This design was run with modified .lib files in place of the original ASAP7 PDK's. Gate delays, capacitances and power were changed (see the excerpt below), so these are not the results of the original ASAP7. The PDK's .lef, .gds and wire RC files are unchanged.

## src/rtl/bitwise_logic_unit_pkg.sv

```systemverilog
// Shared definitions for the bitwise logic unit: opcodes, FSM state
// encodings and a small helper for sizing the chunk counter.
package bitwise_logic_unit_pkg;

    // Opcode encoding, also decoded by the ALU sequencer.
    typedef logic [2:0] lop_t;

    localparam lop_t LOP_NOT  = 3'b000;
    localparam lop_t LOP_AND  = 3'b001;
    localparam lop_t LOP_OR   = 3'b010;
    localparam lop_t LOP_XOR  = 3'b011;
    localparam lop_t LOP_NAND = 3'b100;
    localparam lop_t LOP_NOR  = 3'b101;
    localparam lop_t LOP_XNOR = 3'b110;
    localparam lop_t LOP_PASS = 3'b111;

    // FSM state encodings, kept as plain constants so the sequencer
    // and debug tooling can compare against the raw bus value.
    typedef logic [1:0] lu_state_t;

    localparam lu_state_t ST_IDLE = 2'b00;
    localparam lu_state_t ST_BUSY = 2'b01;
    localparam lu_state_t ST_DONE = 2'b10;

    // Chunk counter width: at least one bit even when only one chunk exists.
    function automatic int cnt_width(input int n);
        return (n <= 1) ? 1 : $clog2(n);
    endfunction

endpackage

```

## src/rtl/bitwise_logic_unit_if.sv

```systemverilog
// Request/response bundle between the ALU sequencer (master) and the
// bitwise logic unit (slave).
//
// Handshake: a transfer happens on a rising clock edge where valid and
// ready are both high. in_ready is high only while the unit is idle;
// out_valid is high only while a finished result is held. The unit never
// takes a new request on the same edge that its result is consumed.
interface bitwise_logic_unit_if #(
    parameter int WIDTH = 32
);
    import bitwise_logic_unit_pkg::*;

    logic             in_valid;
    logic             in_ready;
    lop_t             op;
    logic [WIDTH-1:0] data_a;
    logic [WIDTH-1:0] data_b;
    logic             out_valid;
    logic             out_ready;
    logic [WIDTH-1:0] result;
    logic             is_zero;
    logic             busy;

    modport master (
        output in_valid, op, data_a, data_b, out_ready,
        input  in_ready, out_valid, result, is_zero, busy
    );

    modport slave (
        input  in_valid, op, data_a, data_b, out_ready,
        output in_ready, out_valid, result, is_zero, busy
    );

endinterface

```

## src/rtl/bitwise_logic_unit_slice.sv

```systemverilog
// One CHUNK-wide slice of the logic unit: a purely combinational gate
// array that the top reuses for every chunk of the word.
module lu_slice
    import bitwise_logic_unit_pkg::*;
#(
    parameter int CHUNK = 8
) (
    input  lop_t             op,
    input  logic [CHUNK-1:0] a,
    input  logic [CHUNK-1:0] b,
    output logic [CHUNK-1:0] y
);

    // Decode the opcode into the selected bitwise function; B is unused
    // for NOT and PASS.
    always_comb begin
        y = '0;
        case (op)
            LOP_NOT:  y = ~a;
            LOP_AND:  y = a & b;
            LOP_OR:   y = a | b;
            LOP_XOR:  y = a ^ b;
            LOP_NAND: y = ~(a & b);
            LOP_NOR:  y = ~(a | b);
            LOP_XNOR: y = ~(a ^ b);
            LOP_PASS: y = a;
            default:  y = '0;
        endcase
    end

endmodule

```

## src/rtl/bitwise_logic_unit.sv

```systemverilog
// Multi-cycle bitwise logic unit. Operands are captured on accept, then
// one CHUNK-wide slice of the result is produced per cycle by a single
// shared lu_slice instance. The finished word is held until consumed.
module bitwise_logic_unit
    import bitwise_logic_unit_pkg::*;
#(
    parameter int WIDTH = 32,
    parameter int CHUNK = 8
) (
    input  logic                clock,
    input  logic                reset,
    bitwise_logic_unit_if.slave bus,
    output lu_state_t           dbg_state
);

    localparam int NCHUNK = WIDTH / CHUNK;
    localparam int CW     = cnt_width(NCHUNK);
    localparam logic [CW-1:0] LAST_CNT = CW'(NCHUNK - 1);

    // The word must split into whole chunks.
    generate
        if ((WIDTH % CHUNK) != 0) begin : g_bad_chunk
            $error("bitwise_logic_unit: WIDTH must be a multiple of CHUNK");
        end
    endgenerate

    lu_state_t        state;
    lop_t             op_r;
    logic [WIDTH-1:0] a_r;
    logic [WIDTH-1:0] b_r;
    logic [CW-1:0]    cnt;
    logic [WIDTH-1:0] result_r;
    logic             is_zero_r;

    logic [CHUNK-1:0] a_sl;
    logic [CHUNK-1:0] b_sl;
    logic [CHUNK-1:0] y_sl;
    logic [WIDTH-1:0] result_next;
    int               base;
    logic             accept;

    assign accept = bus.in_valid && (state == ST_IDLE);

    // Pick the operand slices addressed by the chunk counter and form the
    // result word as it will look after this cycle's slice write.
    always_comb begin
        base        = int'(cnt) * CHUNK;
        a_sl        = a_r[base +: CHUNK];
        b_sl        = b_r[base +: CHUNK];
        result_next = result_r;
        result_next[base +: CHUNK] = y_sl;
    end

    lu_slice #(
        .CHUNK (CHUNK)
    ) u_slice (
        .op (op_r),
        .a  (a_sl),
        .b  (b_sl),
        .y  (y_sl)
    );

    // Control FSM plus operand, counter and result registers.
    always_ff @(posedge clock) begin
        if (reset) begin
            state     <= ST_IDLE;
            op_r      <= '0;
            a_r       <= '0;
            b_r       <= '0;
            cnt       <= '0;
            result_r  <= '0;
            is_zero_r <= 1'b0;
        end else begin
            case (state)
                ST_IDLE: begin
                    if (accept) begin
                        op_r      <= bus.op;
                        a_r       <= bus.data_a;
                        b_r       <= bus.data_b;
                        cnt       <= '0;
                        result_r  <= '0;
                        is_zero_r <= 1'b0;
                        state     <= ST_BUSY;
                    end
                end
                ST_BUSY: begin
                    result_r <= result_next;
                    if (cnt == LAST_CNT) begin
                        cnt       <= '0;
                        is_zero_r <= (result_next == '0);
                        state     <= ST_DONE;
                    end else begin
                        cnt <= cnt + 1'b1;
                    end
                end
                ST_DONE: begin
                    if (bus.out_ready) begin
                        state <= ST_IDLE;
                    end
                end
                default: begin
                    state <= ST_IDLE;
                end
            endcase
        end
    end

    assign bus.in_ready  = (state == ST_IDLE);
    assign bus.out_valid = (state == ST_DONE);
    assign bus.busy      = (state != ST_IDLE);
    assign bus.result    = result_r;
    assign bus.is_zero   = is_zero_r && (state == ST_DONE);
    assign dbg_state     = state;

endmodule

```

## src/flat_wrapper.sv

```systemverilog
// flat-port wrapper written by rule: the top's interface ports become plain ports
module bitwise_logic_unit_flat import bitwise_logic_unit_pkg::*;
#(
    parameter int WIDTH = 32,
    parameter int CHUNK = 8
)
  (clock, reset, dbg_state, bus_in_valid, bus_op, bus_data_a, bus_data_b, bus_out_ready, bus_in_ready, bus_out_valid, bus_result, bus_is_zero, bus_busy);
  bitwise_logic_unit_if #(.WIDTH(WIDTH)) bus_i ();
  input  logic clock;
  input  logic reset;
  output lu_state_t dbg_state;
  input wire logic [$bits(bus_i.in_valid)-1:0] bus_in_valid;
  input wire logic [$bits(bus_i.op)-1:0] bus_op;
  input wire logic [$bits(bus_i.data_a)-1:0] bus_data_a;
  input wire logic [$bits(bus_i.data_b)-1:0] bus_data_b;
  input wire logic [$bits(bus_i.out_ready)-1:0] bus_out_ready;
  output wire logic [$bits(bus_i.in_ready)-1:0] bus_in_ready;
  output wire logic [$bits(bus_i.out_valid)-1:0] bus_out_valid;
  output wire logic [$bits(bus_i.result)-1:0] bus_result;
  output wire logic [$bits(bus_i.is_zero)-1:0] bus_is_zero;
  output wire logic [$bits(bus_i.busy)-1:0] bus_busy;
  assign bus_i.in_valid = bus_in_valid;
  assign bus_i.op = bus_op;
  assign bus_i.data_a = bus_data_a;
  assign bus_i.data_b = bus_data_b;
  assign bus_i.out_ready = bus_out_ready;
  assign bus_in_ready = bus_i.in_ready;
  assign bus_out_valid = bus_i.out_valid;
  assign bus_result = bus_i.result;
  assign bus_is_zero = bus_i.is_zero;
  assign bus_busy = bus_i.busy;
  bitwise_logic_unit #(.WIDTH(WIDTH), .CHUNK(CHUNK)) u_core (.clock(clock), .reset(reset), .bus(bus_i), .dbg_state(dbg_state));
endmodule
```

## config.mk

```make
export PLATFORM = asap7
export DESIGN_NAME = bitwise_logic_unit_flat
export DESIGN_NICKNAME = d
export VERILOG_FILES = /design/src/rtl/bitwise_logic_unit_pkg.sv /design/src/rtl/bitwise_logic_unit_if.sv /design/src/rtl/bitwise_logic_unit_slice.sv /design/src/rtl/bitwise_logic_unit.sv /design/src/flat_wrapper.sv
export SDC_FILE = /design/constraint.sdc
export NUM_CORES = 1
export LEC_CHECK = 0
export BC_NLDM_LIB_FILES = /design/modified/asap7sc7p5t_AO_RVT_FF_nldm_211120.lib /design/modified/asap7sc7p5t_INVBUF_RVT_FF_nldm_220122.lib /design/modified/asap7sc7p5t_OA_RVT_FF_nldm_211120.lib /design/modified/asap7sc7p5t_SIMPLE_RVT_FF_nldm_211120.lib /design/modified/asap7sc7p5t_SEQ_RVT_FF_nldm_220123.lib
export BUFFER_PORTS_ARGS = -buffer_cell BUFx2_ASAP7_75t_R
export CAP_MARGIN = 0
export CORE_UTILIZATION = 45
export CORNER = BC
export DETAILED_ROUTE_END_ITERATION = 8
export PLACE_DENSITY = 0.67
export SLEW_MARGIN = 20
export SYNTH_ARGS = -nofsm -noshare
export SYNTH_HDL_FRONTEND = slang
export SYNTH_HIERARCHICAL = 1
export SYNTH_MINIMUM_KEEP_SIZE = 0
export SYNTH_SLANG_ARGS = --single-unit
```

## constraint.sdc

```tcl
# times in ps, capacitances in fF
create_clock -name clock -period 1060 [get_ports clock]
set_input_delay 53 -clock clock [delete_from_list [all_inputs] [get_ports clock]]
set_output_delay 53 -clock clock [all_outputs]
set_load 5 [all_outputs]
```

## asap7_excerpts/config.mk

```make
# From asap7/config.mk (excerpt)
# The design's config.mk overrides what is set with ?=.
export DONT_USE_CELLS          = *x1p*_ASAP7* *xp*_ASAP7*
export DONT_USE_CELLS          += SDF* ICG*
export MIN_ROUTING_LAYER       ?= M2
export MIN_CLK_ROUTING_LAYER   ?= M4
export MAX_ROUTING_LAYER       ?= M7
```

## asap7_excerpts/tech.lef

```lef
# From asap7/lef/asap7_tech_1x_201209.lef (excerpt)
LAYER M2
  TYPE ROUTING ;
  DIRECTION HORIZONTAL ;
  WIDTH 0.018 ;
  PITCH 0.045 0.036 ;
END M2
LAYER M3
  TYPE ROUTING ;
  DIRECTION VERTICAL ;
  PITCH 0.036 ;
  WIDTH 0.018 ;
END M3
LAYER M4
  TYPE ROUTING ;
  DIRECTION HORIZONTAL ;
  PITCH 0.048 ;
  WIDTH 0.024 ;
END M4
LAYER M5
  TYPE ROUTING ;
  DIRECTION VERTICAL ;
  PITCH 0.048 ;
  WIDTH 0.024 ;
END M5
LAYER M6
  TYPE ROUTING ;
  DIRECTION HORIZONTAL ;
  PITCH 0.064 ;
  WIDTH 0.032 ;
END M6
LAYER M7
  TYPE ROUTING ;
  DIRECTION VERTICAL ;
  PITCH 0.064 ;
  WIDTH 0.032 ;
  TYPE ROUTING ;
  DIRECTION VERTICAL ;
END M7
# From asap7/lef/asap7sc7p5t_28_R_1x_220121a.lef (excerpt)
SITE asap7sc7p5t
  CLASS CORE ;
  SIZE 0.054 BY 0.270 ;
END asap7sc7p5t
```

## asap7_excerpts/setRC.tcl

```tcl
# From asap7/setRC.tcl (excerpt)
# kohm/um and fF/um, for estimates until the routed wires are extracted.
set_layer_rc -layer M2 -resistance 4.62311E-02 -capacitance 1.84542E-01
set_layer_rc -layer M3 -resistance 3.63251E-02 -capacitance 1.53955E-01
set_layer_rc -layer M4 -resistance 2.03083E-02 -capacitance 1.89434E-01
set_layer_rc -layer M5 -resistance 1.93005E-02 -capacitance 1.71593E-01
set_layer_rc -layer M6 -resistance 1.18619E-02 -capacitance 1.76146E-01
set_layer_rc -layer M7 -resistance 1.25311E-02 -capacitance 1.47030E-01
set_wire_rc -signal -resistance 3.23151E-02 -capacitance 1.73323E-01
set_wire_rc -clock -resistance 5.13971E-02 -capacitance 1.44549E-01
```

## asap7_excerpts/modified/cells.lib

```liberty
/* modified .lib (not the original values) */
/* An excerpt, not the whole library; the values are the modified ones that the flow read. Cells:
   for some kinds of gate, the type with the most total area after synthesis of the first run. It
   also covers part of the worst setup path after layout of the first run. Some of that path's arcs
   have their delay table, with only the index points near the path's slews and loads. Of an arc's
   conditions, only those that set its delay on the path are kept. Further tables are examples, with
   their first few index points only. All files have the units and conditions of the first.
   Everything else is left out. */
/* /design/modified/asap7sc7p5t_AO_RVT_FF_nldm_211120.lib (modified) */
library (asap7sc7p5t_AO_RVT_FF_nldm_211120) {
  delay_model : table_lookup;
  capacitive_load_unit (1,ff);
  leakage_power_unit : "1pW";
  time_unit : "1ps";
  voltage_unit : "1V";
  input_threshold_pct_fall : 50;
  input_threshold_pct_rise : 50;
  nom_voltage : 0.77;
  output_threshold_pct_fall : 50;
  output_threshold_pct_rise : 50;
  slew_lower_threshold_pct_fall : 10;
  slew_lower_threshold_pct_rise : 10;
  slew_upper_threshold_pct_fall : 90;
  slew_upper_threshold_pct_rise : 90;
  lu_table_template (delay_template_7x7_x1) {
    variable_1 : input_net_transition;
    variable_2 : total_output_net_capacitance;
  }
  cell (AO21x1_ASAP7_75t_R) {
    area : 0.08748;
    leakage_power () {
      value : 49.2091;
    }
    pin (Y) {
      direction : output;
      function : "(A1 * A2) + (B)";
      timing () {
        related_pin : "B";
        timing_sense : positive_unate;
        timing_type : combinational;
        when : "(!A1 * A2)";
        cell_rise (delay_template_7x7_x1) {
          index_1 ("5, 10, 20, 40");
          index_2 ("2.88, 5.76, 11.52");
          values ( \
            "17.2154, 25.2218, 41.0946", \
            "18.762, 26.7696, 42.6743", \
            "21.0765, 29.1085, 45.0039", \
            "24.0609, 32.1257, 48.0856" \
          );
        }
      }
    }
    pin (A1) {
      direction : input;
      capacitance : 0.551807;
      rise_capacitance : 0.551807;
      fall_capacitance : 0.544321;
    }
    pin (A2) {
      direction : input;
      capacitance : 0.564414;
      rise_capacitance : 0.564414;
      fall_capacitance : 0.564261;
    }
    pin (B) {
      direction : input;
      capacitance : 0.564672;
      rise_capacitance : 0.557868;
      fall_capacitance : 0.564672;
    }
  }
  cell (AO221x2_ASAP7_75t_R) {
    area : 0.16038;
    pin (Y) {
      direction : output;
      function : "(A1 * A2) + (B1 * B2) + (C)";
      timing () {
        related_pin : "B1";
        timing_sense : positive_unate;
        timing_type : combinational;
        when : "(A1 * !A2 * B2 * !C)";
        cell_fall (delay_template_7x7_x1) {
          index_1 ("5, 10, 20");
          index_2 ("1.44, 2.88, 5.76, 11.52");
          values ( \
            "24.8078, 27.8754, 32.8359, 41.129", \
            "26.0884, 29.1623, 34.1341, 42.4372", \
            "28.9489, 32.0229, 36.9817, 45.2995" \
          );
        }
      }
    }
    pin (A1) {
      direction : input;
      capacitance : 0.46631;
      rise_capacitance : 0.459859;
      fall_capacitance : 0.46631;
    }
    pin (A2) {
      direction : input;
      capacitance : 0.435592;
      rise_capacitance : 0.433726;
      fall_capacitance : 0.435592;
    }
    pin (B1) {
      direction : input;
      capacitance : 0.50786;
      rise_capacitance : 0.507781;
      fall_capacitance : 0.50786;
    }
    pin (B2) {
      direction : input;
      capacitance : 0.478047;
      rise_capacitance : 0.478047;
      fall_capacitance : 0.473872;
    }
    pin (C) {
      direction : input;
      capacitance : 0.475258;
      rise_capacitance : 0.468765;
      fall_capacitance : 0.475258;
    }
  }
}
/* /design/modified/asap7sc7p5t_INVBUF_RVT_FF_nldm_220122.lib (modified) */
library (asap7sc7p5t_INVBUF_RVT_FF_nldm_211120) {
  lu_table_template (delay_template_7x7_x1) {
    variable_1 : input_net_transition;
    variable_2 : total_output_net_capacitance;
  }
  power_lut_template (power_template_7x7_x1) {
    variable_1 : input_transition_time;
    variable_2 : total_output_net_capacitance;
  }
  cell (BUFx2_ASAP7_75t_R) {
    area : 0.0729;
    leakage_power () {
      value : 60.885;
    }
    pin (Y) {
      direction : output;
      function : "A";
      timing () {
        related_pin : "A";
        timing_sense : positive_unate;
        timing_type : combinational;
        cell_rise (delay_template_7x7_x1) {
          index_1 ("5, 10, 20");
          index_2 ("1.44, 2.88, 5.76");
          values ( \
            "10.1381, 11.9652, 15.2051", \
            "11.3563, 13.1787, 16.4205", \
            "13.5151, 15.3262, 18.5598" \
          );
        }
      }
      internal_power () {
        related_pin : "A";
        rise_power (power_template_7x7_x1) {
          index_1 ("5, 10, 20");
          index_2 ("1.44, 2.88, 5.76");
          values ( \
            "0.428083, 0.447619, 0.468354", \
            "0.41527, 0.43228, 0.452019", \
            "0.40439, 0.416275, 0.426848" \
          );
        }
      }
    }
    pin (A) {
      direction : input;
      capacitance : 0.565501;
      rise_capacitance : 0.565501;
      fall_capacitance : 0.565172;
    }
  }
  cell (INVx1_ASAP7_75t_R) {
    area : 0.04374;
    leakage_power () {
      value : 14.6773;
    }
    pin (Y) {
      direction : output;
      function : "!A";
      timing () {
        related_pin : "A";
        timing_sense : negative_unate;
        timing_type : combinational;
        cell_fall (delay_template_7x7_x1) {
          index_1 ("10, 20, 40, 80");
          index_2 ("0.72, 1.44");
          values ( \
            "8.2746, 11.1114", \
            "10.418, 14.2243", \
            "13.0914, 18.2234", \
            "16.2485, 23.135" \
          );
        }
      }
    }
    pin (A) {
      direction : input;
      capacitance : 0.594833;
      rise_capacitance : 0.5948;
      fall_capacitance : 0.594833;
    }
  }
}
/* /design/modified/asap7sc7p5t_OA_RVT_FF_nldm_211120.lib (modified) */
library (asap7sc7p5t_OA_RVT_FF_nldm_211120) {
  lu_table_template (delay_template_7x7_x1) {
    variable_1 : input_net_transition;
    variable_2 : total_output_net_capacitance;
  }
  power_lut_template (power_template_7x7_x1) {
    variable_1 : input_transition_time;
    variable_2 : total_output_net_capacitance;
  }
  cell (OA211x2_ASAP7_75t_R) {
    area : 0.11664;
    leakage_power () {
      value : 70.3168;
    }
    pin (Y) {
      direction : output;
      function : "(A1 * B * C) + (A2 * B * C)";
      timing () {
        related_pin : "B";
        timing_sense : positive_unate;
        timing_type : combinational;
        when : "(A1 * !A2 * C)";
        cell_rise (delay_template_7x7_x1) {
          index_1 ("10, 20, 40");
          index_2 ("1.44, 2.88");
          values ( \
            "17.854, 20.2959", \
            "19.6688, 22.1111", \
            "22.5084, 24.9716" \
          );
        }
      }
      internal_power () {
        related_pin : "C";
        when : "(!A1 * A2 * B)";
        rise_power (power_template_7x7_x1) {
          index_1 ("5, 10");
          index_2 ("1.44, 2.88");
          values ( \
            "0.43053, 0.441785", \
            "0.426538, 0.437412" \
          );
        }
      }
    }
    pin (A1) {
      direction : input;
      capacitance : 0.449168;
      rise_capacitance : 0.44541;
      fall_capacitance : 0.449168;
    }
    pin (A2) {
      direction : input;
      capacitance : 0.473448;
      rise_capacitance : 0.473156;
      fall_capacitance : 0.473448;
    }
    pin (B) {
      direction : input;
      capacitance : 0.362724;
      rise_capacitance : 0.362724;
      fall_capacitance : 0.357142;
    }
    pin (C) {
      direction : input;
      capacitance : 0.371227;
      rise_capacitance : 0.371227;
      fall_capacitance : 0.364488;
    }
  }
}
/* /design/modified/asap7sc7p5t_SIMPLE_RVT_FF_nldm_211120.lib (modified) */
library (asap7sc7p5t_SIMPLE_RVT_FF_nldm_250407) {
  lu_table_template (delay_template_7x7) {
    variable_1 : input_net_transition;
    variable_2 : total_output_net_capacitance;
  }
  cell (AND2x2_ASAP7_75t_R) {
    area : 0.08748;
    cell_leakage_power : 74.9394;
    leakage_power () {
      value : 74.9394;
    }
    pin (Y) {
      direction : output;
      function : "(A * B)";
    }
    pin (A) {
      direction : input;
      capacitance : 0.475043;
      rise_capacitance : 0.475043;
      fall_capacitance : 0.465558;
    }
    pin (B) {
      direction : input;
      capacitance : 0.484689;
      rise_capacitance : 0.483957;
      fall_capacitance : 0.484689;
    }
  }
  cell (AND5x1_ASAP7_75t_R) {
    area : 0.11664;
    pin (Y) {
      direction : output;
      function : "(A * B * C * D * E)";
      timing () {
        related_pin : "A";
        timing_sense : positive_unate;
        timing_type : combinational;
        cell_rise (delay_template_7x7) {
          index_1 ("5, 10");
          index_2 ("5.76, 11.52, 23.04");
          values ( \
            "35.5941, 50.2524, 78.2891", \
            "36.6536, 51.3016, 79.3515" \
          );
        }
      }
    }
    pin (A) {
      direction : input;
      capacitance : 0.475256;
      rise_capacitance : 0.473688;
      fall_capacitance : 0.475256;
    }
    pin (B) {
      direction : input;
      capacitance : 0.437673;
      rise_capacitance : 0.437673;
      fall_capacitance : 0.429163;
    }
    pin (C) {
      direction : input;
      capacitance : 0.436486;
      rise_capacitance : 0.436486;
      fall_capacitance : 0.427217;
    }
    pin (D) {
      direction : input;
      capacitance : 0.436215;
      rise_capacitance : 0.436215;
      fall_capacitance : 0.426439;
    }
    pin (E) {
      direction : input;
      capacitance : 0.47074;
      rise_capacitance : 0.47074;
      fall_capacitance : 0.460233;
    }
  }
  cell (NAND2x1_ASAP7_75t_R) {
    area : 0.08748;
    cell_leakage_power : 64.9903;
    leakage_power () {
      value : 64.9903;
    }
    pin (Y) {
      direction : output;
      function : "(!A) + (!B)";
      timing () {
        related_pin : "A";
        timing_sense : negative_unate;
        timing_type : combinational;
        cell_rise (delay_template_7x7) {
          index_1 ("160, 320");
          index_2 ("0.72, 1.44, 2.88");
          values ( \
            "25.5403, 29.8298, 37.1918", \
            "37.704, 43.2072, 52.5346" \
          );
        }
      }
    }
    pin (A) {
      direction : input;
      capacitance : 0.927923;
      rise_capacitance : 0.927923;
      fall_capacitance : 0.898967;
    }
    pin (B) {
      direction : input;
      capacitance : 0.929273;
      rise_capacitance : 0.927888;
      fall_capacitance : 0.929273;
    }
  }
  cell (NOR2x1_ASAP7_75t_R) {
    area : 0.08748;
    cell_leakage_power : 24.7714;
    leakage_power () {
      value : 24.7714;
    }
    pin (Y) {
      direction : output;
      function : "(!A * !B)";
      timing () {
        related_pin : "A";
        timing_sense : negative_unate;
        timing_type : combinational;
        cell_rise (delay_template_7x7) {
          index_1 ("5, 10");
          index_2 ("0.72, 1.44, 2.88");
          values ( \
            "5.69748, 7.28375, 10.3863", \
            "6.72087, 8.35777, 11.4758" \
          );
        }
      }
    }
    pin (A) {
      direction : input;
      capacitance : 1.02407;
      rise_capacitance : 0.989585;
      fall_capacitance : 1.02407;
    }
    pin (B) {
      direction : input;
      capacitance : 1.03794;
      rise_capacitance : 1.03794;
      fall_capacitance : 1.0361;
    }
  }
  cell (OR2x2_ASAP7_75t_R) {
    area : 0.08748;
    cell_leakage_power : 80.0993;
    leakage_power () {
      value : 80.0993;
    }
    pin (Y) {
      direction : output;
      function : "(A) + (B)";
      timing () {
        related_pin : "A";
        timing_sense : positive_unate;
        timing_type : combinational;
        cell_rise (delay_template_7x7) {
          index_1 ("5, 10, 20");
          index_2 ("1.44, 2.88, 5.76");
          values ( \
            "17.8546, 20.7987, 25.9889", \
            "19.8055, 22.742, 27.9417", \
            "23.4824, 26.4188, 31.6047" \
          );
        }
      }
    }
    pin (A) {
      direction : input;
      capacitance : 0.614307;
      rise_capacitance : 0.600817;
      fall_capacitance : 0.614307;
    }
    pin (B) {
      direction : input;
      capacitance : 0.612085;
      rise_capacitance : 0.612085;
      fall_capacitance : 0.611474;
    }
  }
}
/* /design/modified/asap7sc7p5t_SEQ_RVT_FF_nldm_220123.lib (modified) */
library (asap7sc7p5t_SEQ_RVT_FF_nldm_220123) {
  lu_table_template (delay_template_7x7) {
    variable_1 : input_net_transition;
    variable_2 : total_output_net_capacitance;
  }
  power_lut_template (passive_power_template_7x1) {
    variable_1 : input_transition_time;
  }
  cell (DFFHQNx1_ASAP7_75t_R) {
    area : 0.2916;
    leakage_power () {
      value : 119.051;
    }
    pin (QN) {
      direction : output;
      function : "IQN";
    }
    pin (CLK) {
      direction : input;
      capacitance : 0.579431;
      rise_capacitance : 0.574368;
      fall_capacitance : 0.579431;
      internal_power () {
        when : "(!D * !QN)";
        fall_power (passive_power_template_7x1) {
          index_1 ("5, 10, 20");
          values ( \
            "1.02921, 1.0209, 1.01351" \
          );
        }
      }
    }
    pin (D) {
      direction : input;
      capacitance : 0.689698;
      rise_capacitance : 0.689698;
      fall_capacitance : 0.687374;
    }
    ff (IQN,IQNN) {
      clocked_on : "CLK";
      next_state : "!D";
    }
  }
  cell (DFFHQNx2_ASAP7_75t_R) {
    area : 0.30618;
    pin (QN) {
      direction : output;
      function : "IQN";
      timing () {
        related_pin : "CLK";
        timing_sense : non_unate;
        timing_type : rising_edge;
        cell_fall (delay_template_7x7) {
          index_1 ("10, 20");
          index_2 ("46.08, 92.16");
          values ( \
            "102.673, 155.121", \
            "105.326, 157.774" \
          );
        }
      }
    }
    pin (CLK) {
      direction : input;
      capacitance : 0.579374;
      rise_capacitance : 0.574331;
      fall_capacitance : 0.579374;
    }
    pin (D) {
      direction : input;
      capacitance : 0.689924;
      rise_capacitance : 0.689924;
      fall_capacitance : 0.68757;
    }
    ff (IQN,IQNN) {
      clocked_on : "CLK";
      next_state : "!D";
    }
  }
}
```

(results with the modified .lib)
# Word-level counts from Yosys, hierarchy flattened

Cells that the tools add are included.

Add/sub/neg operators: 2
Multiply operators: 0
Divide/modulo/power cells: 0
Order comparisons: 0
Eq/ne operators: 13
Shifts and indexed selects: 4
Muxes and demuxes: 14
Bitwise gates (word level): 7
Reductions and logical operators: 11

Operator list:

| operator                                                                 | number |
|---|---|
| 32-bit case mux with 2 select lines                                      | 1 |
| 8-bit case mux with 8 select lines                                       | 1 |
| 32-bit by 6-bit variable part select with 8-bit output                   | 2 |
| 5-bit negation with 33-bit output                                        | 1 |
| 8-bit by 33-bit variable shift with 32-bit output (first input constant) | 1 |
| 8-bit by 33-bit variable part select with 32-bit output                  | 1 |
| 32-bit bitwise mux                                                       | 1 |
| 32-bit zero test                                                         | 1 |
| 32-bit 2-to-1 mux                                                        | 1 |
| 8-bit NOT                                                                | 4 |
| 3-bit equality test (second input constant)                              | 4 |
| 2-bit 2-to-1 mux                                                         | 5 |
| 8-bit AND                                                                | 1 |
| 8-bit bitwise OR                                                         | 1 |
| 8-bit XOR                                                                | 1 |
| 3-bit by 2-bit equality test with 1-bit output (second input constant)   | 2 |
| 2-bit case mux with 3 select lines                                       | 1 |
| 3-bit AND reduction                                                      | 2 |
| 2-bit equality test (second input constant)                              | 2 |
| 2-bit by 1-bit inequality test with 1-bit output (second input constant) | 2 |
| 2-bit case mux with 2 select lines                                       | 1 |
| 2-bit AND reduction                                                      | 2 |
| 2-bit nonzero test                                                       | 2 |
| 3-bit by 1-bit equality test with 1-bit output (second input constant)   | 1 |
| other kinds (8)                                                          | 10 |

Register bits after elaboration: 104
Bits in latches: 0
Memory bits (writable): 0
ROM bits: 0
Input bits: 71
Output and inout port bits: 38
Word-level logic and storage cells: 58
Memories: 0

# Logic depth before layout (Yosys ltp)

Gate-level depths: netlist of the first run.

Depth after elaboration: 9
Depth in mapped cells: 16

# Hierarchy

The synthesis of the first run kept the hierarchy.

Modules (own cells, without submodules):

| module             | times used | cells each | area each (µm²) |
|---|---|---|---|
| bitwise_logic_unit | 1          | 682        | 79.753 |
| lu_slice           | 1          | 98         | 10.745 |

# Least setup slack after synthesis of the first run

Ideal clock, no wire load.

Path kind: flip-flop to flip-flop
Start point: register u_core.cnt[1]
End point: register u_core.is_zero_r
Library setup time: 14.6 ps
Data arrival time: 350.3 ps
Data required time: 1,045.4 ps
Setup slack: 695.1 ps
Stages on the path, launching flop included: 16
Cells stage by stage: DFFHQNx1 > BUFx2 > BUFx2 > BUFx2 > OA211x2 > AO21x1 > INVx1 > AO21x1 > AO221x2 > AO221x1 > INVx1 > AND4x1 > OA222x2 > AND5x2 > AND5x1 > AO21x2

Word-level cells in the longest chain between the ends: 9
Elaborated cells between the ends (all ways): 20

RTL lines:

| what                                                        | RTL line                                                                                       | source |
|---|---|---|
| start, declared                                             | bitwise_logic_unit.sv:31                                                                       | `logic [CW-1:0] cnt;` |
| start signal, assigned                                      | bitwise_logic_unit.sv:93                                                                       | `cnt <= cnt + 1'b1;` |
| 32-bit by 6-bit variable part select with 8-bit output (*)  | bitwise_logic_unit.sv:49                                                                       | `b_sl = b_r[base +: CHUNK];` |
| net u_core.b_sl[7]                                          | bitwise_logic_unit.sv:36                                                                       | `logic [CHUNK-1:0] b_sl;` |
| 8-bit XOR (tied with other cells)                           | bitwise_logic_unit_slice.sv:22, bitwise_logic_unit_slice.sv:25                                 |  |
| 8-bit NOT, on equally long branches                         | bitwise_logic_unit_slice.sv:25, bitwise_logic_unit_slice.sv:23, bitwise_logic_unit_slice.sv:24 |  |
| 8-bit case mux with 8 select lines (*)                      | bitwise_logic_unit_slice.sv:18                                                                 | `case (op)` |
| net u_core.y_sl[7]                                          | bitwise_logic_unit.sv:37                                                                       | `logic [CHUNK-1:0] y_sl;` |
| 8-bit by 33-bit variable part select with 32-bit output (*) | bitwise_logic_unit.sv:51                                                                       | `result_next[base +: CHUNK] = y_sl;` |
| 32-bit bitwise mux (*)                                      | bitwise_logic_unit.sv:51                                                                       |  |
| 32-bit zero test (*)                                        | bitwise_logic_unit.sv:90                                                                       | `is_zero_r <= (result_next == '0);` |
| 1-bit 2-to-1 mux (*)                                        | bitwise_logic_unit.sv:88                                                                       | `if (cnt == LAST_CNT) begin` |
| 1-bit case mux with 2 select lines (*)                      | bitwise_logic_unit.sv:74                                                                       | `case (state)` |
| end signal, assigned                                        | bitwise_logic_unit.sv:90                                                                       |  |
| end, declared                                               | bitwise_logic_unit.sv:33                                                                       | `logic is_zero_r;` |

The timed path passes the listed nets; every way through them passes the cells marked *. The select of a mux whose other input is x is not followed.
A chain may end at the register's enable or synchronous reset.

# Worst setup path after layout of the first run

Start point: register u_core.cnt[1]
End point: register u_core.is_zero_r

Word-level cells in the longest chain between the ends: 9
Elaborated cells between the ends (all ways): 20

RTL lines:

| what                                                        | RTL line                                                                                       | source |
|---|---|---|
| 32-bit by 6-bit variable part select with 8-bit output (*)  | bitwise_logic_unit.sv:48                                                                       | `a_sl = a_r[base +: CHUNK];` |
| net u_core.a_sl[4]                                          | bitwise_logic_unit.sv:35                                                                       | `logic [CHUNK-1:0] a_sl;` |
| 8-bit XOR (tied with other cells)                           | bitwise_logic_unit_slice.sv:22, bitwise_logic_unit_slice.sv:25                                 |  |
| 8-bit NOT, on equally long branches                         | bitwise_logic_unit_slice.sv:25, bitwise_logic_unit_slice.sv:23, bitwise_logic_unit_slice.sv:24 |  |
| 8-bit case mux with 8 select lines (*)                      | bitwise_logic_unit_slice.sv:18                                                                 |  |
| net u_core.y_sl[4]                                          | bitwise_logic_unit.sv:37                                                                       |  |
| 8-bit by 33-bit variable part select with 32-bit output (*) | bitwise_logic_unit.sv:51                                                                       |  |
| 32-bit bitwise mux (*)                                      | bitwise_logic_unit.sv:51                                                                       |  |
| 32-bit zero test (*)                                        | bitwise_logic_unit.sv:90                                                                       |  |
| 1-bit 2-to-1 mux (*)                                        | bitwise_logic_unit.sv:88                                                                       |  |
| 1-bit case mux with 2 select lines (*)                      | bitwise_logic_unit.sv:74                                                                       |  |

Marks and branches as above.

# The excerpt's cells in the synthesized netlist of the first run

Instances and area:

| cell type        | number | area (µm²) |
|---|---|---|
| DFFHQNx1         | 104    | 30.326 |
| OA211x2          | 101    | 11.781 |
| BUFx2            | 116    | 8.456 |
| AO21x1           | 76     | 6.648 |
| NOR2x1           | 55     | 4.811 |
| NAND2x1          | 52     | 4.549 |
| INVx1            | 96     | 4.199 |
| AND2x2           | 42     | 3.674 |
| OR2x2            | 35     | 3.062 |
| AO221x2          | 12     | 1.925 |
| AND5x1           | 3      | 0.350 |
| other types (23) | 88     | 10.716 |
| total            | 780    | 90.498 |

# Slew, load and delay along the final worst setup path of the first run

With extracted wires. A load is pins plus wire; the timer also models wire resistance, so a delay can differ from the table's value at that load.

Path kind: flip-flop to flip-flop
Clock arrival at the launching flip-flop: 38.8 ps

Arcs:

| cell type | pins      | edges        | input wire delay (ps) | slew at the input (ps) | fanout | load (fF) | arc delay (ps) | output arrival (ps) |
|---|---|---|---|---|---|---|---|---|
| DFFHQNx2  | CLK to QN | rise to fall | 0.0                   | 18.0                   | 78     | 65.68     | 118.5          | 157.3 |
| NAND2x1   | A to Y    | fall to rise | 21.7                  | 195.1                  | 1      | 0.50      | 26.8           | 205.8 |
| OA211x2   | B to Y    | rise to rise | 0.0                   | 26.3                   | 1      | 0.70      | 19.3           | 225.1 |
| AO21x1    | B to Y    | rise to rise | 0.1                   | 10.9                   | 5      | 3.25      | 19.9           | 245.1 |
| INVx1     | A to Y    | rise to fall | 0.2                   | 25.4                   | 2      | 1.32      | 14.6           | 259.8 |
| AO21x1    | B to Y    | fall to fall | 0.1                   | 17.7                   | 1      | 0.70      | 18.5           | 278.4 |
| AO221x2   | B1 to Y   | fall to fall | 0.1                   | 10.5                   | 1      | 0.57      | 24.4           | 302.8 |
| AO221x2   | B1 to Y   | fall to fall | 0.0                   | 10.5                   | 4      | 3.10      | 29.4           | 332.3 |
| INVx1     | A to Y    | fall to rise | 0.7                   | 16.8                   | 4      | 2.71      | 20.1           | 353.1 |
| AND4x1    | A to Y    | rise to rise | 0.2                   | 28.1                   | 1      | 0.84      | 22.8           | 376.1 |
| OA222x2   | B2 to Y   | rise to rise | 0.1                   | 10.3                   | 1      | 0.91      | 21.8           | 398.0 |
| AND5x2    | E to Y    | rise to rise | 0.1                   | 8.1                    | 1      | 0.63      | 26.0           | 424.1 |
| AND5x1    | A to Y    | rise to rise | 0.0                   | 9.1                    | 1      | 0.93      | 24.2           | 448.3 |
| AO21x2    | A2 to Y   | rise to rise | 0.1                   | 12.2                   | 1      | 0.74      | 16.7           | 465.2 |

Data arrival time: 465.2 ps
Data required time: 1,092.2 ps
Setup slack: 627.0 ps

(results with the modified .lib)
==> metrics.md, run 1 <==
| Metric | Value |
|---|---|
| Core footprint | `199 um2` |
| CP Data Arrival Time | `465 ps` |
| Hold Path End | `u_core/a_r[4]$_SDFFE_PP0P_` |
| Largest net degree at the start of global routing | `104` |
| Status | `finished clean` |
| Hold WC Path Type | `in -> reg` |
| Pre-CTS setup slack | `633 ps` |
| Critical Path RT | `1092 ps` |
| Top-area cell type share of the netlist area | `33.5%` |
| Vias per inst | `7.37` |
| Netlist Area Pre-Place | `90.5 um2` |
| Clock period minus worst slack | `433 ps` |
| CP Max Fanout | `78` |
| Synth cell types | `34` |
| Non-Filler Instances | `889` |
| RSZ-0062 raised after global routing | `false` |
| Global-route wire length before repair | `2950 um` |
| R2R depth | `13` |
| Cell Int Power | `352 uW` |
| Input/output buffers | `108` |
| GPL Wtd Cong | `0.597` |
| Worst r2r src | `u_core/cnt[1]$_SDFFE_PP0P_` |
| # IOs | `109` |
| Syn-to-layout area delta | `4.51%` |
| Mapped Nets | `851` |
| M2 usage | `20.0%` |
| M4 usage | `2.48%` |
| WP buf/inv | `2` |
| Flop2flop setup slack | `627 ps` |
| Switching share of power | `23.6%` |
| Post-synth top area cell | `DFFHQNx1` |
| Cts repair resizes | `0` |
| Synth warn | `34` |
| Syn Area/Cell | `0.116 um2` |
| CTS tree | `done` |
| XOR/XNOR share of the synthesized area | `0%` |
| Nets | `851` |
| Initial core utilization | `45.6%` |
| Clock root buffer | `BUFx4` |
| FF+latch count, synth | `104` |
| Final setup vio count | `0` |
| Detailed placement HPWL | `1340 um` |
| Sequential element share of the synthesized area | `33.5%` |
| Total wire length | `1900 um` |
| Compound-cell area share of the yosys netlist | `29.2%` |
| Drt pass-1 iters | `4` |
| Setup TNS Final | `0 ps` |
| CP Class | `reg -> reg` |
| GRT Overall Usage | `8.68%` |
| Crit path from | `u_core/cnt[1]$_SDFFE_PP0P_` |
| CP max-delay cell | `DFFHQNx2` |
| Slowest cell delay on critical path | `119 ps` |
| Vias | `6550` |
| Post-CTS Hold Fix Bufs | `0` |
| Adder-Cell Fraction of Synth Area | `0%` |
| RR Endpoint | `u_core/is_zero_r$_SDFFE_PP0P_` |
| GRT overflow | `0` |
| 1st-iter DRT viols | `257` |
| Worst slew pin tran | `220 ps` |
| CTS Sinks | `104` |
| Placed insts | `872` |
| Simple-gate share of the synthesized area | `22.2%` |
| Die Ht | `16.2 um` |
| Die ar. | `262 um2` |
| Die width | `16.2 um` |
| Worst-skew pair later-pin latency | `40 ps` |
| Critical path's top delay family | `compound AO/OA/AOI/OAI gates` |
| CTS clk-pin slew, worst paths | `20 ps` |
| # Post-CTS Setup Buffers | `0` |
| Vias in the first global route | `5987` |
| Hold path depth | `2` |
| Layout cell share with drive strength beyond 1 | `44.8%` |
| Largest cells by area after synthesis | `DFFHQNx1 34%, OA211x2 13%, BUFx2 9.3%, AO21x1 7.3%, NOR2x1 5.3%` |
| Power density cells | `4870 nW/um2` |
| P_leak | `0.0428 uW` |
| Gate power share | `27.1%` |
| CTS Buffer Depth | `2` |
| Tcrit/Tclk final | `40.9%` |
| Antenna Nets Post-Route | `0` |
| Clk pwr share | `22.4%` |
| Post-detailed-route DRC marker count | `0` |
| Hold Path Origin | `bus_data_a[4]` |
| Crit path capture type | `flip-flop` |
| Clk_skew | `3.71 ps` |
| Slew Limit Headroom | `31.1%` |
| Avg WL per Cell | `2.13 um` |
| H-tree lvl count | `3` |
| M3 usage | `16.8%` |
| Sw power | `109 uW` |
| Number of CTS-inserted buffers | `9` |
| Final Hold Fails | `0` |
| Largest family of logic cells by synthesized area | `compound AO/OA/AOI/OAI gates` |
| Max_cap viols | `0` |
| Slew Limit Fails | `0` |
| VDD IR max | `0.00119 V` |
| Seq pwr share | `50.6%` |
| Max Clk Rate | `2.31 GHz` |
| Post-synthesis cell count | `780` |
| Std cell rows | `52` |
| CP cell instances | `NAND2x1, OA211x2, AO21x1, INVx1, AO21x1, AO221x2, AO221x2, INVx1, AND4x1, OA222x2, AND5x2, AND5x1, AO21x2` |
| Worst Setup Start Kind | `flip-flop` |
| Busiest layer in global routing | `M2` |
| Antenna cells | `0` |
| Slack of the critical path | `627 ps` |
==> power groups by stage <==
stage / combinational, uW / clock (uW) / sequential, uW
floorplan: 123 / 0 / 237
global placement: 123 / 0 / 240
detailed placement: 124 / 0 / 241
CTS: 124 / 104 / 233
global route: 129 / 108 / 233
finish: 125 / 103 / 233
==> cells in the mapped netlist, drive strengths merged <==
cell	count
BUF	121
INV	101
OA211	101
AO21	77
AO33	2
AND5	4
AO32	11
DFFHQN	104
AO221	16
OA31	8
OR4	1
OR2	35
OR3	3
OA21	7
AND3	17
OAI21	4
OAI22	2
NOR2	55
OA222	1
AO22	3
NAND2	52
AND2	44
AND4	11
==> flip-flops by register name, summed over array words and instances, names as in the netlist <==
register and count:
u_core/dbg_state 2, u_core/a_r 32, u_core/bus.result 32, u_core/op_r 3
u_core/is_zero_r 1, u_core/b_r 32, u_core/cnt 2
==> cell usage in the layout, fill, tap and decap left out, types with 11 or more instances in the layout <==
| cell | Yosys | final |
|---|---|---|
| AND2x2 | 42 | 42 |
| AND3x1 | 17 | 17 |
| AO21x1 | 76 | 76 |
| AO221x2 | 12 | 12 |
| AO32x1 | 11 | 11 |
| BUFx2 | 116 | 108 |
| DFFHQNx1 | 104 | 103 |
| INVx1 | 96 | 95 |
| NAND2x1 | 52 | 51 |
| NOR2x1 | 55 | 55 |
| OA211x2 | 101 | 101 |
| OR2x2 | 35 | 35 |
==> metrics by stage <==
| stage | area, um2 | hold slack, ps | power [uW] | util (%) |
|---|---|---|---|---|
| final | 94.6 | 25.4 | 460 | 47.6 |
| after global routing | 94.6 | 22.2 | 470 | 47.6 |
| after CTS | 94.3 | 24.7 | 461 | 47.5 |
| after detailed placement | 92.5 | 43.8 | 364 | 46.6 |
| after global placement | 92.5 | 43.6 | 363 | 46.6 |
| after floorplan | 90.5 | 42.1 | 360 | - |
==> layer usage <==
metal | wire length, um | vias up | part of all wire (%)
M6 | 0 | 0 | 0
M7 | 0 | - | 0
M5 | 81 | 0 | 4.3
M2 | 744 | 3448 | 39
M4 | 165 | 87 | 8.7
M3 | 906 | 429 | 48
M1 | - | 2586 | -
==> area by class of cell <==
type                    count  area, um2
well taps                 104       3.03
inverters                 101       4.62
fillers                  1042        104
multi-input cells         454       46.6
repair buffers            110       8.28
clock inverters             6      0.729
flip-flops and latches    104       30.3
clock buffers              10       1.02
==> worst max path at each step <==
stage          cells after the start                            end
3_3_place_gp                      12  u_core/is_zero_r$_SDFFE_PP0P_
3_5_place_dp                      12  u_core/is_zero_r$_SDFFE_PP0P_
4_1_cts                           12  u_core/is_zero_r$_SDFFE_PP0P_
5_1_grt                           13  u_core/is_zero_r$_SDFFE_PP0P_
2_1_floorplan                     15  u_core/is_zero_r$_SDFFE_PP0P_
6_report                          13  u_core/is_zero_r$_SDFFE_PP0P_
==> worst register-to-register path: stages, from the launching register on <==
cell      delay [ps]
DFFHQNx2         119
NAND2x1           49
OA211x2           19
AO21x1            20
INVx1             15
AO21x1            19
AO221x2           24
AO221x2           29
INVx1             21
AND4x1            23
OA222x2           22
AND5x2            26
AND5x1            24
AO21x2            17
==> kinds of logic after synthesis <==
family,Yosys count
compound gates,232
buf+inv,222
flops,104
simple gates,222
Note: power is estimated with default switching activity, not from simulation.
==> run 2, diff against run 1 <==
Settings changed: PLACE_DENSITY 0.67 to 0.7.
Clock period 1060 ps to 380 ps, I/O delays scaled along.
(results with the modified .lib)
==> run 2 against run 1 <==
  * Utilization rose by 5.4 points
  * Hold slack got worse by 23 ps
  * Non-clock buffer count increased by 140
  * Sequential share of layout area shrank 3.3 points
  * Sequential power grew to 2.8 times the previous value
  * First-iteration DRC count fell by 18%
  * Register-to-register slack got worse by 600 ps
  * Critical path depth is 1 higher
  * Critical endpoint unchanged
==> metrics.md, run 2 (synthesis results as in run 1) <==
| Metric | Value |
|---|---|
| Status | `finished clean (unchanged)` |
| Tcrit/Tclk final | `92.3% (was 40.9%)` |
| Layout cell share with drive strength beyond 1 | `53.2% (was 44.8%)` |
| CP cell instances | `BUFx3, NAND2x1, OA211x2, AO21x1, INVx1, AO21x1, AO221x2, AO221x1, INVx1, AND4x1, OA222x2, AND5x2, AND5x1, AO21x2 (was NAND2x1, OA211x2, AO21x1, INVx1, AO21x1, AO221x2, AO221x2, INVx1, AND4x1, OA222x2, AND5x2, AND5x1, AO21x2)` |
| H-tree lvl count | `3 (unchanged)` |
| Avg WL per Cell | `1.92 um (was 2.13 um)` |
| Vias | `7022 (was 6550)` |
| Most frequent cells in the layout | `234 x BUFx2, 103 x DFFHQNx1, 101 x OA211x2 (was 108 x BUFx2, 103 x DFFHQNx1, 101 x OA211x2)` |
| Syn-to-layout area delta | `16.4% (was 4.51%)` |
| Clock period minus worst slack | `351 ps (was 433 ps)` |
| Post-detailed-route DRC marker count | `0 (unchanged)` |
| Slew Limit Headroom | `41.4% (was 31.1%)` |
| Worst Setup Start Kind | `flip-flop (unchanged)` |
| Die Ht | `16.2 um (unchanged)` |
| Max Clk Rate | `2.85 GHz (was 2.31 GHz)` |
| Worst slew pin tran | `187 ps (was 220 ps)` |
| CTS Buffer Depth | `2 (unchanged)` |
| 1st-iter DRT viols | `210 (was 257)` |
| Nets | `991 (was 851)` |
| Final Hold Fails | `0 (unchanged)` |
| Die ar. | `262 um2 (unchanged)` |
| # Post-CTS Setup Buffers | `0 (unchanged)` |
| Slew Limit Fails | `0 (unchanged)` |
| CTS tree | `done (unchanged)` |
| Input/output buffers | `108 (unchanged)` |
| CTS Sinks | `104 (unchanged)` |
| GPL Wtd Cong | `0.628 (was 0.597)` |
| CTS clk-pin slew, worst paths | `20 ps (about the same)` |
| Final setup vio count | `0 (unchanged)` |
| RSZ-0062 raised after global routing | `false (unchanged)` |
| Clock root buffer | `BUFx4 (unchanged)` |
| Antenna Nets Post-Route | `0 (unchanged)` |
| CP Data Arrival Time | `384 ps (was 465 ps)` |
| VDD IR max | `0.00336 V (was 0.00119 V)` |
| CP Max Fanout | `16 (was 78)` |
| Drt pass-1 iters | `4 (unchanged)` |
| Worst-skew pair later-pin latency | `40 ps (about the same)` |
| Number of CTS-inserted buffers | `9 (unchanged)` |
| GRT Overall Usage | `8.98% (was 8.68%)` |
| Setup TNS Final | `0 ps (unchanged)` |
| Core footprint | `199 um2 (unchanged)` |
| Post-layout power | `1340 uW (was 460 uW)` |
| Antenna cells | `0 (unchanged)` |
| Hold WC Path Type | `in -> reg (unchanged)` |
| # IOs | `109 (unchanged)` |
| GRT overflow | `0 (unchanged)` |
| Total wire length | `1980 um (was 1900 um)` |
| Largest net degree at the start of global routing | `104 (unchanged)` |
| Critical Path RT | `413 ps (was 1092 ps)` |
| Crit path capture type | `flip-flop (unchanged)` |
| Most common cell after layout, fill and taps aside | `BUFx2 (unchanged)` |
| Initial core utilization | `45.6% (unchanged)` |
| Std cell rows | `52 (unchanged)` |
| Die width | `16.2 um (unchanged)` |
| WP buf/inv | `3 (was 2)` |
| P_leak | `0.0476 uW (was 0.0428 uW)` |
| Vias per inst | `6.82 (was 7.37)` |
| Critical path's top delay family | `compound AO/OA/AOI/OAI gates (unchanged)` |
| CP max-delay cell | `DFFHQNx2 (unchanged)` |
| Cts repair resizes | `0 (unchanged)` |
| Slowest cell delay on critical path | `65 ps (was 119 ps)` |
| Max_cap viols | `0 (unchanged)` |
| Clk_skew | `3.73 ps (was 3.71 ps)` |
| Detailed placement HPWL | `1360 um (was 1340 um)` |
| Power density cells | `12700 nW/um2 (was 4870 nW/um2)` |
| Vias in the first global route | `6312 (was 5987)` |
| Filler cells | `1013 (was 1042)` |
| Global-route wire length before repair | `3070 um (was 2950 um)` |
| CP Class | `reg -> reg (unchanged)` |
[run 2: cell count changes in the layout (fill, tap and decap cells not counted), sizes merged]
cell and change:
INV -1, CKINVDC +2, BUF +139
[run 2: final cells by class]
cell class,count,area (um2),share of cell area [%]
Multi-Input combinational cell,454,46.6,44.2
Sequential cell,104,30.3,28.8
Inverter,101,4.62,4.39
Clock buffer,9,0.919,0.872
Clock inverter,7,1.25,1.19
Timing Repair Buffer,250,18.6,17.6
Tap cell,104,3.03,2.88
[run 2: worst paths after layout]
check / start / to / slack (ps) / cells after the start
max: u_core/cnt[1]$_SDFFE_PP0P_ / u_core/is_zero_r$_SDFFE_PP0P_ / 29 / 14
min: bus_op[1] / u_core/op_r[1]$_SDFFE_PP0P_ / 2 / 3
min reg2reg: u_core/bus.result[28]$_SDFFE_PP0P_ / u_core/bus.result[28]$_SDFFE_PP0P_ / 44 / 2
max reg2reg: u_core/cnt[1]$_SDFFE_PP0P_ / u_core/is_zero_r$_SDFFE_PP0P_ / 29 / 14
[run 2: power by group]
group          internal, uW  switching [uW]  total [uW]  leakage [uW]
Clock                   125             162         286      0.000714
Sequential              626            18.4         645        0.0134
Combinational           267             139         406        0.0336
Total                  1020             318        1340        0.0476
[run 2: metrics by stage]
step / instance area, um2 / setup slack, ps / utilization [%] / instances / hold slack, ps
after global placement: 93.9 / 34.3 / 47.3 / 887 / 36.1
after global routing: 105 / 19.0 / 53.0 / 1029 / 0.0329
after CTS: 103 / 31.8 / 52.0 / 1002 / 0.0193
final: 105 / 29.4 / 53.0 / 1029 / 2.23
after detailed placement: 93.9 / 30.0 / 47.3 / 887 / 36.2
after floorplan: 90.5 / 15.1 / - / 780 / 27.1
[run 2: timing repair]
action                     4_1_cts  5_1_grt
hold endpoints to repair        68       27
setup endpoints to repair        0        0
hold buffers                    99       27
[run 2: tightest hold or removal path, delay by kind of cell]
| family | cells | cell delay [ps] |
|---|---|---|
| AO/OA/AOI/OAI | 1 | 17 |
| buffers and inverters | 2 | 17 |
[run 2: per-layer routing]
metal	track usage, %	wire, um	share of wire, %
M2	20.5	779	39
M3	18.0	967	49
M4	2.93	174	8.8
M5	2.25	55	2.8
M6	0	0	0
M7	0	1	0.051
==> run 3, diff against run 2 <==
Settings changed: CELL_PAD_IN_SITES_DETAIL_PLACEMENT set to 0, CELL_PAD_IN_SITES_GLOBAL_PLACEMENT set to 1, CORE_UTILIZATION 45 to 40, PLACE_DENSITY 0.7 to unset, PLACE_DENSITY_LB_ADDON set to 0.1, RECOVER_POWER set to 25.
(results with the modified .lib)
==> run 3 against run 2 <==
  * Utilization down 5.3 points
  * Critical path depth did not move
  * Clock-buffer cell count up 1
  * First-iteration DRC count is 2.9% lower
  * Global-route usage down 0.13 points
  * Cell count increased by 1.2%
  * Critical endpoint unchanged
==> metrics.md, run 3 (synthesis results as in run 1) <==
| Metric | Value |
|---|---|
| Worst-skew pair later-pin latency | `42 ps (was 40 ps)` |
| Gate power share | `30.1% (was 30.4%)` |
| RSZ-0062 raised after global routing | `false (unchanged)` |
| Pre-CTS setup slack | `34.0 ps (was 30.0 ps)` |
| Post-layout power | `1360 uW (was 1340 uW)` |
| Worst r2r src | `u_core/cnt[1]$_SDFFE_PP0P_ (unchanged)` |
| Hold Path Origin | `bus_data_b[12] (was bus_op[1])` |
| Avg WL per Cell | `2.01 um (was 1.92 um)` |
| # IOs | `109 (unchanged)` |
| CP max-delay cell | `DFFHQNx2 (unchanged)` |
| Slowest cell delay on critical path | `43 ps (was 65 ps)` |
| Cell Int Power | `1030 uW (was 1020 uW)` |
| Slew Limit Headroom | `41.0% (was 41.4%)` |
| Tcrit/Tclk final | `92.4% (was 92.3%)` |
| Nets | `997 (was 991)` |
| Post-detailed-route DRC marker count | `0 (unchanged)` |
| Final Hold Fails | `0 (unchanged)` |
| Die width | `17.0 um (was 16.2 um)` |
| Cell Area, Placed | `93.7 um2 (was 93.9 um2)` |
| WP buf/inv | `3 (unchanged)` |
| Most frequent cells in the layout | `245 x BUFx2, 103 x DFFHQNx1, 101 x OA211x2 (was 234 x BUFx2, 103 x DFFHQNx1, 101 x OA211x2)` |
| Std cell rows | `55 (was 52)` |
| Flop2flop setup slack | `29 ps (about the same)` |
| Max Clk Rate | `2.85 GHz (about the same)` |
| CP cell instances | `BUFx6f, NAND2x1, OA211x2, AO21x1, INVx1, AO21x1, AO221x2, AO221x2, INVx1, AND4x1, OA222x2, AND5x2, AND5x1, AO21x2 (was BUFx3, NAND2x1, OA211x2, AO21x1, INVx1, AO21x1, AO221x2, AO221x1, INVx1, AND4x1, OA222x2, AND5x2, AND5x1, AO21x2)` |
| Clk pwr share | `22.7% (was 21.4%)` |
| Max_cap viols | `0 (unchanged)` |
| Clock root buffer | `BUFx4 (unchanged)` |
| Syn-to-layout area delta | `17.4% (was 16.4%)` |
| Slew Limit Fails | `0 (unchanged)` |
| Critical path's top delay family | `compound AO/OA/AOI/OAI gates (unchanged)` |
| Hold Path End | `u_core/b_r[12]$_SDFFE_PP0P_ (was u_core/op_r[1]$_SDFFE_PP0P_)` |
| Worst Setup Start Kind | `flip-flop (unchanged)` |
| Die Ht | `17.0 um (was 16.2 um)` |
| Power density cells | `12800 nW/um2 (was 12700 nW/um2)` |
| Vias per inst | `6.88 (was 6.82)` |
| Drt pass-1 iters | `4 (unchanged)` |
| Post-CTS Hold Fix Bufs | `135 (was 99)` |
| CP Data Arrival Time | `385 ps (was 384 ps)` |
| GPL Wtd Cong | `0.595 (was 0.628)` |
| CTS Buffer Depth | `2 (unchanged)` |
| CP Max Fanout | `48 (was 16)` |
| Final Util | `47.7% (was 53.0%)` |
| Cts repair resizes | `0 (unchanged)` |
| CTS Sinks | `104 (unchanged)` |
| VDD IR max | `0.00368 V (was 0.00336 V)` |
| Number of CTS-inserted buffers | `9 (unchanged)` |
| Clock period minus worst slack | `351 ps (about the same)` |
| Crit path capture type | `flip-flop (unchanged)` |
| Detailed placement HPWL | `1490 um (was 1360 um)` |
| Hold path depth | `4 (was 3)` |
| RR Endpoint | `u_core/is_zero_r$_SDFFE_PP0P_ (unchanged)` |
| Initial core utilization | `40.6% (was 45.6%)` |
| P_leak | `0.0476 uW (about the same)` |
| Largest net degree at the start of global routing | `105 (was 104)` |
| Global-route wire length before repair | `3330 um (was 3070 um)` |
| Input/output buffers | `108 (unchanged)` |
| R2R depth | `14 (unchanged)` |
| CTS tree | `done (unchanged)` |
| # Post-CTS Setup Buffers | `0 (unchanged)` |
| CTS clk-pin slew, worst paths | `24 ps (was 20 ps)` |
| Layout cell share with drive strength beyond 1 | `53.4% (was 53.2%)` |
| Final setup vio count | `0 (unchanged)` |
| Core footprint | `223 um2 (was 199 um2)` |
| Status | `finished clean (unchanged)` |
| Die ar. | `290 um2 (was 262 um2)` |
| Total wire length | `2100 um (was 1980 um)` |
| 1st-iter DRT viols | `204 (was 210)` |
| H-tree lvl count | `3 (unchanged)` |
| Worst slew pin tran | `189 ps (was 187 ps)` |
| Most common cell after layout, fill and taps aside | `BUFx2 (unchanged)` |
| Antenna Nets Post-Route | `0 (unchanged)` |
| Clk_skew | `5.14 ps (was 3.73 ps)` |
| Critical Path RT | `413 ps (about the same)` |
| Sw power | `328 uW (was 318 uW)` |
| CP Class | `reg -> reg (unchanged)` |
| Slack of the critical path | `28.9 ps (was 29.4 ps)` |
| Switching share of power | `24.1% (was 23.8%)` |
| Seq pwr share | `47.2% (was 48.2%)` |
| Vias in the first global route | `6885 (was 6312)` |
| Setup TNS Final | `0 ps (unchanged)` |
| Hold WC Path Type | `in -> reg (unchanged)` |
| Post-route cell area | `106 um2 (was 105 um2)` |
| Antenna cells | `0 (unchanged)` |
| GRT overflow | `0 (unchanged)` |
| Vias | `7159 (was 7022)` |
| GRT Overall Usage | `8.86% (was 8.98%)` |
==> run 3: cell count changes in the layout (fill, tap and decap cells not counted), moves of 2 or more <==
cell,delta
BUFx2,+11
BUFx3,-4
INVx2,-2
INVx3,-2
==> run 3: cell type report <==
cell class                 instances  area, um2
clock buffer                      10       1.02
clock inverter                     6       1.69
fill                            1194        117
inverter                         101       4.59
multi-input combinational        454       46.6
sequential                       104       30.3
tap                              110       3.21
timing repair buffer             256       18.9
==> run 3: tightest hold or removal path, cell delays in order <==
cell	delay, ps
BUFx2	8
BUFx2	9
BUFx2	9
OA211x2	17
==> run 3: worst max path at each step <==
| stage | from | endpoint | slack, ps | cells past startpoint |
|---|---|---|---|---|
| after floorplan | u_core/cnt[1]$_SDFFE_PP0P_ | u_core/is_zero_r$_SDFFE_PP0P_ | 15 | 15 |
| after CTS | u_core/cnt[1]$_SDFFE_PP0P_ | u_core/is_zero_r$_SDFFE_PP0P_ | 36 | 15 |
| final | u_core/cnt[1]$_SDFFE_PP0P_ | u_core/is_zero_r$_SDFFE_PP0P_ | 29 | 14 |
| after detailed placement | u_core/cnt[1]$_SDFFE_PP0P_ | u_core/is_zero_r$_SDFFE_PP0P_ | 34 | 15 |
| after global routing | u_core/cnt[1]$_SDFFE_PP0P_ | u_core/is_zero_r$_SDFFE_PP0P_ | 22 | 14 |
| after global placement | u_core/cnt[1]$_SDFFE_PP0P_ | u_core/is_zero_r$_SDFFE_PP0P_ | 37 | 15 |
==> run 3: per-stage QoR <==
stage / cells / hold slack, ps
2_1_floorplan: 780 / 27.1
3_3_place_gp: 889 / 36.1
3_5_place_dp: 889 / 36.2
4_1_cts: 1040 / 0.101
5_1_grt: 1041 / 4.14
6_report: 1041 / 7.85
==> run 3: power by group through the flow <==
stage / clock network, uW / registers [uW] / logic (uW)
2_1_floorplan: 0 / 662 / 343
3_3_place_gp: 0 / 666 / 356
3_5_place_dp: 0 / 666 / 358
4_1_cts: 314 / 644 / 409
5_1_grt: 325 / 644 / 424
6_report: 309 / 643 / 411
==> run 3: routing by layer <==
layer  vias to the layer above  wire length [um]  track usage [%]  share of wire (%)
M1                        2878                 -                -                  -
M2                        3872               846             19.5                 40
M3                         336              1060             18.9                 51
M4                          73               126             2.37                6.0
M5                           0                59             2.03                2.8
M6                           0                 0                0                  0
M7                           -                 0                0                  0
